### config.mk
export PLATFORM = asap7
export DESIGN_NAME = bp_update_sched_flat
export DESIGN_NICKNAME = d
export VERILOG_FILES = /design/src/rtl/bp_update_sched_if.sv /design/src/rtl/bp_update_sched.sv /design/src/flat_wrapper.sv
export SDC_FILE = /design/constraint.sdc
export NUM_CORES = 1
export LEC_CHECK = 0
export BUFFER_PORTS_ARGS = -buffer_cell BUFx2_ASAP7_75t_R
export CORE_UTILIZATION = 53
export CORNER = TC
export DETAILED_ROUTE_END_ITERATION = 10
export HOLD_SLACK_MARGIN = 6.0
export PLACE_DENSITY = 0.81
export SLEW_MARGIN = 20
export SYNTH_ARGS = -nofsm -noshare
export SYNTH_HDL_FRONTEND = slang
export SYNTH_SLANG_ARGS = --single-unit
### constraint.sdc
# times in ps, capacitances in fF
create_clock -name clk -period 539 [get_ports clk]
set_input_delay 26.95 -clock clk [delete_from_list [all_inputs] [get_ports clk]]
set_output_delay 26.95 -clock clk [all_outputs]
set_load 2 [all_outputs]
### src/rtl/bp_update_sched_if.sv
// Update/write bus of the branch-predictor update scheduler.
// The master side offers resolved branch updates and observes the PHT write
// port; the slave side (the scheduler) accepts updates and drives PHT writes.
interface bp_update_sched_if #(
    parameter int S_ROW_IDX = 4,
    parameter int S_GBHR    = 4
);
    logic                 upd_valid;
    logic [S_ROW_IDX-1:0] upd_row;
    logic [S_GBHR-1:0]    upd_col;
    logic [1:0]           upd_state;
    logic                 upd_br_en;
    logic                 upd_ready;
    logic                 tbl_we;
    logic [S_ROW_IDX-1:0] tbl_row;
    logic [S_GBHR-1:0]    tbl_col;
    logic [1:0]           tbl_wdata;

    modport master (
        output upd_valid, upd_row, upd_col, upd_state, upd_br_en,
        input  upd_ready, tbl_we, tbl_row, tbl_col, tbl_wdata
    );

    modport slave (
        input  upd_valid, upd_row, upd_col, upd_state, upd_br_en,
        output upd_ready, tbl_we, tbl_row, tbl_col, tbl_wdata
    );
endinterface

### src/rtl/bp_update_sched.sv
// Branch-predictor PHT update scheduler.
// After reset or clr the whole PHT is walked and written to weakly-not-taken.
// Resolved branch updates are buffered in a small FIFO and drained one per
// cycle once the walk is done. A one-entry bypass register forwards the value
// just written so back-to-back updates to the same counter see fresh data.
module bp_update_sched #(
    parameter int S_ROW_IDX = 4,
    parameter int S_GBHR    = 4,
    parameter int DEPTH     = 4
) (
    input  logic                    clk,
    input  logic                    rst,
    input  logic                    clr,
    bp_update_sched_if.slave        bus,
    output logic                    init_busy,
    output logic                    mispred,
    output logic [15:0]             mispred_cnt
);

    localparam int AW = (DEPTH > 1) ? $clog2(DEPTH) : 1;
    localparam int IW = S_ROW_IDX + S_GBHR;

    typedef enum logic {
        ST_INIT = 1'b0,
        ST_RUN  = 1'b1
    } state_t;

    // 2-bit saturating counter step towards the actual outcome
    function automatic logic [1:0] sat_step(input logic [1:0] base, input logic taken);
        logic [1:0] res;
        if (taken) begin
            res = (base == 2'd3) ? 2'd3 : base + 2'd1;
        end else begin
            res = (base == 2'd0) ? 2'd0 : base - 2'd1;
        end
        return res;
    endfunction

    state_t               state_r;
    logic [IW-1:0]        walk_r;

    logic [S_ROW_IDX-1:0] q_row_r   [DEPTH];
    logic [S_GBHR-1:0]    q_col_r   [DEPTH];
    logic [1:0]           q_state_r [DEPTH];
    logic                 q_br_r    [DEPTH];
    logic [AW-1:0]        wr_ptr_r;
    logic [AW-1:0]        rd_ptr_r;
    logic [AW:0]          count_r;

    logic                 byp_valid_r;
    logic [S_ROW_IDX-1:0] byp_row_r;
    logic [S_GBHR-1:0]    byp_col_r;
    logic [1:0]           byp_val_r;

    logic [15:0]          cnt_r;

    logic                 full_s;
    logic                 empty_s;
    logic                 push_s;
    logic                 pop_s;
    logic [S_ROW_IDX-1:0] hd_row_s;
    logic [S_GBHR-1:0]    hd_col_s;
    logic [1:0]           hd_state_s;
    logic                 hd_br_s;
    logic [1:0]           base_s;
    logic [1:0]           run_wdata_s;
    logic                 mispred_s;

    // Queue status, head decode, counter update and handshake qualifiers
    always_comb begin
        full_s      = (count_r == (AW+1)'(DEPTH));
        empty_s     = (count_r == {(AW+1){1'b0}});
        push_s      = rst && !clr && bus.upd_valid && !full_s;
        pop_s       = rst && (state_r == ST_RUN) && !empty_s;
        hd_row_s    = q_row_r[rd_ptr_r];
        hd_col_s    = q_col_r[rd_ptr_r];
        hd_state_s  = q_state_r[rd_ptr_r];
        hd_br_s     = q_br_r[rd_ptr_r];
        if (byp_valid_r && (byp_row_r == hd_row_s) && (byp_col_r == hd_col_s)) begin
            base_s = byp_val_r;
        end else begin
            base_s = hd_state_s;
        end
        run_wdata_s = sat_step(base_s, hd_br_s);
        mispred_s   = pop_s && (base_s[1] != hd_br_s);
    end

    // PHT write port and status outputs; INIT writes come from the walk index
    always_comb begin
        bus.tbl_we    = 1'b0;
        bus.tbl_row   = {S_ROW_IDX{1'b0}};
        bus.tbl_col   = {S_GBHR{1'b0}};
        bus.tbl_wdata = 2'd0;
        if (!rst) begin
            bus.tbl_we = 1'b0;
        end else if (state_r == ST_INIT) begin
            bus.tbl_we    = 1'b1;
            bus.tbl_row   = walk_r[IW-1:S_GBHR];
            bus.tbl_col   = walk_r[S_GBHR-1:0];
            bus.tbl_wdata = 2'd1;
        end else if (!empty_s) begin
            bus.tbl_we    = 1'b1;
            bus.tbl_row   = hd_row_s;
            bus.tbl_col   = hd_col_s;
            bus.tbl_wdata = run_wdata_s;
        end else begin
            bus.tbl_we = 1'b0;
        end
        bus.upd_ready = !rst || !full_s;
        init_busy     = !rst || (state_r == ST_INIT);
        mispred       = mispred_s;
        mispred_cnt   = cnt_r;
    end

    // Control FSM: walk every PHT entry in INIT, then stay in RUN until clr
    always_ff @(posedge clk) begin
        if (!rst || clr) begin
            state_r <= ST_INIT;
            walk_r  <= {IW{1'b0}};
        end else begin
            case (state_r)
                ST_INIT: begin
                    if (walk_r == {IW{1'b1}}) begin
                        state_r <= ST_RUN;
                        walk_r  <= {IW{1'b0}};
                    end else begin
                        walk_r  <= walk_r + IW'(1);
                    end
                end
                ST_RUN: begin
                    state_r <= ST_RUN;
                end
                default: begin
                    state_r <= ST_INIT;
                    walk_r  <= {IW{1'b0}};
                end
            endcase
        end
    end

    // FIFO pointers and occupancy; clr discards everything queued
    always_ff @(posedge clk) begin
        if (!rst || clr) begin
            wr_ptr_r <= {AW{1'b0}};
            rd_ptr_r <= {AW{1'b0}};
            count_r  <= {(AW+1){1'b0}};
        end else begin
            if (push_s) begin
                wr_ptr_r <= wr_ptr_r + AW'(1);
            end
            if (pop_s) begin
                rd_ptr_r <= rd_ptr_r + AW'(1);
            end
            case ({push_s, pop_s})
                2'b10:   count_r <= count_r + (AW+1)'(1);
                2'b01:   count_r <= count_r - (AW+1)'(1);
                default: count_r <= count_r;
            endcase
        end
    end

    // FIFO storage; payload needs no reset since occupancy guards it
    always_ff @(posedge clk) begin
        if (push_s) begin
            q_row_r[wr_ptr_r]   <= bus.upd_row;
            q_col_r[wr_ptr_r]   <= bus.upd_col;
            q_state_r[wr_ptr_r] <= bus.upd_state;
            q_br_r[wr_ptr_r]    <= bus.upd_br_en;
        end
    end

    // Bypass register holds only the write of the immediately preceding cycle
    always_ff @(posedge clk) begin
        if (!rst || clr) begin
            byp_valid_r <= 1'b0;
            byp_row_r   <= {S_ROW_IDX{1'b0}};
            byp_col_r   <= {S_GBHR{1'b0}};
            byp_val_r   <= 2'd0;
        end else if (pop_s) begin
            byp_valid_r <= 1'b1;
            byp_row_r   <= hd_row_s;
            byp_col_r   <= hd_col_s;
            byp_val_r   <= run_wdata_s;
        end else begin
            byp_valid_r <= 1'b0;
        end
    end

    // Saturating misprediction counter; survives clr, cleared only by reset
    always_ff @(posedge clk) begin
        if (!rst) begin
            cnt_r <= 16'd0;
        end else if (mispred_s && (cnt_r != 16'hFFFF)) begin
            cnt_r <= cnt_r + 16'd1;
        end else begin
            cnt_r <= cnt_r;
        end
    end

endmodule

### src/flat_wrapper.sv
// flat-port wrapper written by rule: the top's interface ports become plain ports
module bp_update_sched_flat 
#(
    parameter int S_ROW_IDX = 4,
    parameter int S_GBHR    = 4,
    parameter int DEPTH     = 4
)
  (clk, rst, clr, init_busy, mispred, mispred_cnt, bus_upd_valid, bus_upd_row, bus_upd_col, bus_upd_state, bus_upd_br_en, bus_upd_ready, bus_tbl_we, bus_tbl_row, bus_tbl_col, bus_tbl_wdata);
  bp_update_sched_if #(.S_ROW_IDX(S_ROW_IDX), .S_GBHR(S_GBHR)) bus_i ();
  input  logic clk;
  input  logic rst;
  input  logic clr;
  output logic init_busy;
  output logic mispred;
  output logic [15:0] mispred_cnt;
  input wire logic [$bits(bus_i.upd_valid)-1:0] bus_upd_valid;
  input wire logic [$bits(bus_i.upd_row)-1:0] bus_upd_row;
  input wire logic [$bits(bus_i.upd_col)-1:0] bus_upd_col;
  input wire logic [$bits(bus_i.upd_state)-1:0] bus_upd_state;
  input wire logic [$bits(bus_i.upd_br_en)-1:0] bus_upd_br_en;
  output wire logic [$bits(bus_i.upd_ready)-1:0] bus_upd_ready;
  output wire logic [$bits(bus_i.tbl_we)-1:0] bus_tbl_we;
  output wire logic [$bits(bus_i.tbl_row)-1:0] bus_tbl_row;
  output wire logic [$bits(bus_i.tbl_col)-1:0] bus_tbl_col;
  output wire logic [$bits(bus_i.tbl_wdata)-1:0] bus_tbl_wdata;
  assign bus_i.upd_valid = bus_upd_valid;
  assign bus_i.upd_row = bus_upd_row;
  assign bus_i.upd_col = bus_upd_col;
  assign bus_i.upd_state = bus_upd_state;
  assign bus_i.upd_br_en = bus_upd_br_en;
  assign bus_upd_ready = bus_i.upd_ready;
  assign bus_tbl_we = bus_i.tbl_we;
  assign bus_tbl_row = bus_i.tbl_row;
  assign bus_tbl_col = bus_i.tbl_col;
  assign bus_tbl_wdata = bus_i.tbl_wdata;
  bp_update_sched #(.S_ROW_IDX(S_ROW_IDX), .S_GBHR(S_GBHR), .DEPTH(DEPTH)) u_core (.clk(clk), .rst(rst), .clr(clr), .bus(bus_i), .init_busy(init_busy), .mispred(mispred), .mispred_cnt(mispred_cnt));
endmodule
==> flow_metrics.tcl, run 1 <==
set metrics [dict create \
    hp-class "in -> reg" \
    synth_cell_types 34 \
    r2r-end "u_core.mispred_cnt[10]" \
    yosys.area_share.adder 0.00789 \
    grt_max_degree 46 \
    crit_end "mispred" \
    maxCapViolations 0 \
    cp.arrival_ps 464 \
    required_ps 512 \
    wl_per_cell_um 1.78 \
    total_power_uw 418 \
    synth_comb_area_leader "simple AND/OR/NAND/NOR gates" \
    post_cts_resized 0 \
    rows 41 \
    status "finished, final reports clean" \
    io_buffers 44 \
    netlist_area_um2 66.5 \
    multi_input_area_um2 34.9 \
    min_path_cells 4 \
    cts_buffer_depth 2 \
    ys_warn_count 1 \
    cts_tree "done" \
    start_util 0.538 \
    clock-sinks 89 \
    wl_m2_um 476 \
    io-pin-count 45 \
    synthXorXnorAreaFrac 0.0289 \
    ys_seq_area_frac 0.390 \
    min_period_ps 491 \
    ir_worst_vdd_mv 4.17 \
    grt_pass1_vias 4320 \
    critPathMaxStageDelay_ps 58 \
    ant_nets 0 \
    routed_wl_um 1180 \
    clk_latency_ps 68 \
    layout_common_cells "DFFHQNx1 (89), BUFx2 (70), INVx1 (62), AO21x1 (52), NAND2x1 (46)" \
    hold_viol 0 \
    path_depth 10 \
    fin_ws_ps 48.1 \
    max_freq_ghz 2.04 \
    drc 0 \
    final.setup.tns_ps 0 \
    gp_congestion 0.543 \
    first_iter_violations 92 \
    leakagePower_uw 0.0700 \
    syn_to_final_growth_pct 10.9 \
    fp.coreArea_um2 124 \
    synth-seq-cells 89 \
    critical_path_class "reg -> out" \
    rsz0062_at_grt "false" \
    dr.pass1.iters 4 \
    fin_skew_ps 5.64 \
    end_kind "output pin" \
    powerDensity_mw_per_mm2 5660 \
    root_buffer "BUFx4" \
    critPathTopFamily "simple AND/OR/NAND/NOR gates" \
    place.detailed.hpwl_um 812 \
    synth_nets 541 \
    clkSlewWorstSetupHoldPaths_ps 29 \
    path_buf_inv 3 \
    setup-violations-final 0 \
    grt_pass1_wl_um 1960 \
    vias_per_cell 7.08 \
    wl_m3_um 573 \
    crit_fanout 45 \
    synth_compound_area_frac 0.213 \
    relSlewSlack 0.372 \
    htreeDepth 3 \
    antennaDiodeCount 0 \
    startpoint_type "flip-flop" \
    grt.total_usage 0.0847 \
    vias 4704 \
    r2r_setup_slack_ps 95 \
    instances_no_fill 664 \
    overflow 0 \
    worst_pin_slew_ps 201 \
    fin_nets 592 \
    drive_above_1_share 0.357 \
    syn_area_per_cell_um2 0.127 \
    numCtsBuffers 9 \
    fillers 622 \
    die_y_um 13.2 \
    cpMaxStageDelayCell "OR5x1" \
    dp.cells 623 \
    seqCellArea_um2 26.0 \
    final_common_cell "DFFHQNx1" \
    final_core_util 0.597 \
    slew_violations 0 \
    crit_chain "BUFx6f > NAND2x1 > OA211x2 > OA21x2 > OR4x1 > OR5x1 > AO211x2 > AND2x4 > INVx4 > BUFx2" \
    dp_slack_ps 98.9 \
    die_width_um 13.2 \
    min_period_over_period 0.911 \
    syn_inst 526 \
    die_area_um2 174 \
    synth-simple-area-share 0.275 \
    m4_length_um 96 \
    worstRegToRegCells 11 \
]
-- metrics by stage --
step | hold slack, ps | cell area [um^2]
floorplan | 35.2 | 66.5
global placement | 57.1 | 69.5
detailed placement | 57.3 | 69.5
CTS | 6.92 | 73.6
global route | 6.85 | 73.8
finish | 10.5 | 73.8
-- sequential cells by signal (all words and copies together), names as in the netlist, named ones only --
| register | flops |
|---|---|
| u_core.byp_col_r | 4 |
| u_core.byp_row_r | 4 |
| u_core.state_r | 1 |
| u_core.q_col_r | 16 |
| u_core.byp_valid_r | 1 |
| u_core.q_state_r | 8 |
| u_core.walk_r | 8 |
| u_core.rd_ptr_r | 2 |
| u_core.count_r | 3 |
| u_core.byp_val_r | 2 |
| u_core.q_br_r | 4 |
| u_core.q_row_r | 16 |
| u_core.mispred_cnt | 16 |
| u_core.wr_ptr_r | 2 |
-- what timing repair did --
item | CTS | global route
hold buffers | 22 | 3
endpoints found under the hold margin | 44 | 3
setup buffers | 0 | 0
endpoints found under the setup margin | 0 | 0
-- worst reg2reg max path: stages, from the launching register on --
cell and delay, ps:
DFFHQNx1 57, BUFx6f 40, NAND2x1 22, OA211x2 43, OA21x2 26, OR4x1 37
OR5x1 58, AO211x2 30, AND2x4 27, INVx4 27, AND5x2 45, OA21x2 22
-- report_power, final --
group | switching [uW] | internal (uW) | leakage (uW)
logic | 24.0 | 31.5 | 0.0473
clock network | 74.6 | 74.0 | 0.00315
registers | 7.18 | 207 | 0.0196
total | 106 | 312 | 0.0700
-- routing by layer --
metal | GRT usage | vias up | share of wire
M7 | 0 | - | 0
M6 | 0 | 0 | 0
M5 | 0.0293 | 0 | 0.030
M4 | 0.0215 | 45 | 0.081
M3 | 0.167 | 235 | 0.48
M2 | 0.197 | 2523 | 0.40
M1 | - | 1901 | -
-- worst min path at each step --
stage | end | start
global placement | u_core.q_br_r[0] | bus_upd_br_en
CTS | u_core.q_col_r[3][1] | bus_upd_col[1]
floorplan | u_core.q_col_r[0][3] | bus_upd_col[3]
detailed placement | u_core.q_col_r[0][3] | bus_upd_col[3]
global route | u_core.q_row_r[2][1] | bus_upd_row[1]
finish | u_core.q_col_r[2][0] | bus_upd_col[0]
-- layout make-up --
type,count,share of cell area
well taps,82,0.0324
clock buffers,12,0.0253
flip-flops and latches,89,0.352
clock inverters,4,0.00889
multi-input cells,343,0.473
inverters,63,0.0379
repair buffers,71,0.0713
-- logic make-up (layout without fill, tap and decap cells) --
family          count (synthesis)  count (layout)
fa+ha+maj                       4               4
simple gates                  195             195
buf+inv                        94             150
flops                          89              89
xor+xnor                       12              12
compound gates                132             132
-- cells in the mapped netlist --
cell type / count / share of area
DFFHQNx1: 89 / 0.39
INVx1: 62 / 0.041
AO21x1: 52 / 0.068
NAND2x1: 46 / 0.060
OA21x2: 34 / 0.052
NOR2x1: 28 / 0.037
OA211x2: 26 / 0.046
BUFx2: 25 / 0.027
AND2x2: 24 / 0.032
AND4x1: 22 / 0.034
OR3x1: 22 / 0.029
AND3x1: 19 / 0.025
OR2x2: 12 / 0.016
XNOR2x2: 11 / 0.027
OR4x1: 8 / 0.012
AND5x1: 5 / 0.0088
AO32x1: 5 / 0.0088
OAI21x1: 5 / 0.0088
AO31x2: 4 / 0.014
MAJx2: 4 / 0.0079
NOR3x1: 4 / 0.0096
BUFx12f: 3 / 0.012
OR5x1: 3 / 0.0053
AOI21x1: 2 / 0.0035
BUFx3: 2 / 0.0026
AND2x4: 1 / 0.0022
AND5x2: 1 / 0.0044
AO211x2: 1 / 0.0035
AOI211x1: 1 / 0.0026
BUFx4f: 1 / 0.0018
INVx4: 1 / 0.0013
OA31x2: 1 / 0.0033
OAI22x1: 1 / 0.0022
XOR2x2: 1 / 0.0024
Power figures use the tool's default switching activity.
==> run 2, diff against run 1 <==
--- a/config.mk
+++ b/config.mk
@@ -6,11 +6,11 @@
 export NUM_CORES = 1
 export LEC_CHECK = 0
 export BUFFER_PORTS_ARGS = -buffer_cell BUFx2_ASAP7_75t_R
-export CORE_UTILIZATION = 53
+export CORE_UTILIZATION = 35
 export CORNER = TC
 export DETAILED_ROUTE_END_ITERATION = 10
 export HOLD_SLACK_MARGIN = 6.0
-export PLACE_DENSITY = 0.81
+export PLACE_DENSITY = 0.61
 export SLEW_MARGIN = 20
 export SYNTH_ARGS = -nofsm -noshare
 export SYNTH_HDL_FRONTEND = slang
==> run 2 against run 1 <==
Cell count is 2.0% higher. Critical path depth grew 1. Routed wire length is 5.2% higher. Critical endpoint is now bus_tbl_wdata[0]. Non-clock buffer count fell by 3. Combinational power shrank 0.9%. Flip-flop and latch count did not move. Core utilization down 20 points. Register-to-register slack worse by 2 ps. Clock skew shrank 0.20 ps.
==> flow_metrics.tcl, run 2 (synthesis gave the netlist of run 1 again) <==
set metrics [dict create \
    seqCellArea_um2 26.0 \
    htreeDepth 3 \
    cts_buffer_depth 2 \
    p_int_uw 281 \
    io_buffers 44 \
    p_sw_uw 95.1 \
    max_freq_ghz 2.03 \
    path_buf_inv 2 \
    powerDensity_mw_per_mm2 5160 \
    clk_latency_ps 66 \
    cts_tree "done" \
    startpoint_type "flip-flop" \
    grt.total_usage 0.0623 \
    critical_path_class "reg -> out" \
    relSlewSlack 0.356 \
    start_util 0.359 \
    final.setup.tns_ps 0 \
    syn_to_final_growth_pct 9.77 \
    cp_common_cell "OA21x2" \
    antennaDiodeCount 0 \
    numCtsBuffers 9 \
    critPathMaxStageDelay_ps 59 \
    slew_violations 0 \
    clkPwrFrac 0.286 \
    cp.arrival_ps 466 \
    critPathTopFamily "simple AND/OR/NAND/NOR gates" \
    gp_congestion 0.538 \
    leakagePower_uw 0.0684 \
    fin_nets 589 \
    routed_wl_um 1240 \
    dr.pass1.iters 4 \
    layout_common_cells "DFFHQNx1 (89), BUFx2 (68), INVx1 (62), AO21x1 (52), NAND2x1 (46)" \
    grt_pass1_vias 4217 \
    root_buffer "BUFx4" \
    multi_input_area_um2 34.9 \
    total_power_uw 377 \
    die_area_um2 249 \
    rsz0062_at_grt "false" \
    first_iter_violations 111 \
    hp-class "in -> reg" \
    post_cts_resized 0 \
    final_common_cell "DFFHQNx1" \
    ir_worst_vdd_mv 1.31 \
    vias_per_cell 6.76 \
    drive_above_1_share 0.352 \
    min_period_ps 493 \
    vias 4579 \
    required_ps 512 \
    fin_skew_ps 5.44 \
    setup-violations-final 0 \
    fillers 930 \
    ant_nets 0 \
    cpMaxStageDelayCell "OR5x1" \
    maxCapViolations 0 \
    clock-sinks 89 \
    overflow 0 \
    die_width_um 15.8 \
    fp.coreArea_um2 185 \
    place.detailed.hpwl_um 868 \
    drc 0 \
    power_frac_comb 0.146 \
    crit_fanout 45 \
    io-pin-count 45 \
    p_seq_frac 0.568 \
    grt_pass1_wl_um 2010 \
    clkSlewWorstSetupHoldPaths_ps 26 \
    wl_per_cell_um 1.84 \
    rows 50 \
    p_sw_frac 0.253 \
    worst_pin_slew_ps 206 \
    crit_chain "BUFx6f > NAND2x1 > OA211x2 > OA21x2 > OR4x1 > OR5x1 > OR2x2 > NAND2x1 > OA21x2 > OA21x2 > BUFx2" \
    end_kind "output pin" \
    whs_ps 11.4 \
    die_y_um 15.8 \
    grt_max_degree 46 \
    hold_viol 0 \
    min_period_over_period 0.915 \
    status "finished, final reports clean" \
]
## run 2: cell types whose count changed in the layout (fill, tap and decap cells not counted), sizes merged
cell     delta
BUF         -3
CKINVDC     -1
INV         -1
## run 2: power groups by stage
stage                     combinational [uW]  sequential (uW)  clock [uW]
after detailed placement                52.4              222           0
final                                   55.0              214         108
after global routing                    58.0              214         115
after CTS                               55.3              214         110
after global placement                  52.0              222           0
after floorplan                         46.0              221           0
## run 2: worst paths after layout
kind	slack, ps	cells after the start	start	to
setup / recovery	46	11	flip-flop	bus_tbl_wdata[0]
hold / removal	11	4	bus_upd_col[3]	u_core.q_col_r[3][3]
setup reg to reg	93	11	flip-flop	u_core.mispred_cnt[13]
hold reg to reg	65	2	u_core.q_row_r[2][2]	u_core.q_row_r[2][2]
## run 2: final cells by class
type                            count  area share
Tap cell                          100      0.0399
Sequential cell                    89       0.355
Inverter                           63      0.0383
Timing Repair Buffer               68      0.0691
Clock buffer                       12      0.0174
Clock inverter                      2     0.00240
Multi-Input combinational cell    343       0.478
## run 2: what timing repair did
action / in CTS / in global routing
hold buffers: 22 / 0
hold endpoints to repair: 44 / 0
setup buffers: 0 / 0
## run 2: stage by stage
| step | utilization | std cells | worst slack [ps] | cell area, um^2 |
|---|---|---|---|---|
| floorplan | - | 526 | 128 | 66.5 |
| global placement | 0.378 | 641 | 100 | 70.0 |
| detailed placement | 0.378 | 641 | 94.4 | 70.0 |
| CTS | 0.394 | 677 | 42.9 | 73.0 |
| global route | 0.394 | 677 | 28.4 | 73.0 |
| finish | 0.394 | 677 | 46.0 | 73.0 |
## run 2: layer usage
metal,track usage,vias up,wire [um]
M1,-,1893,-
M2,0.148,2461,530
M3,0.120,202,586
M4,0.0216,23,106
M5,0.0149,0,20
M6,0,0,0
M7,0,-,0
## run 2: tightest hold or removal path, cell delays in order
cell	delay, ps
BUFx2	15
BUFx2	18
AND4x1	16
AO21x1	17
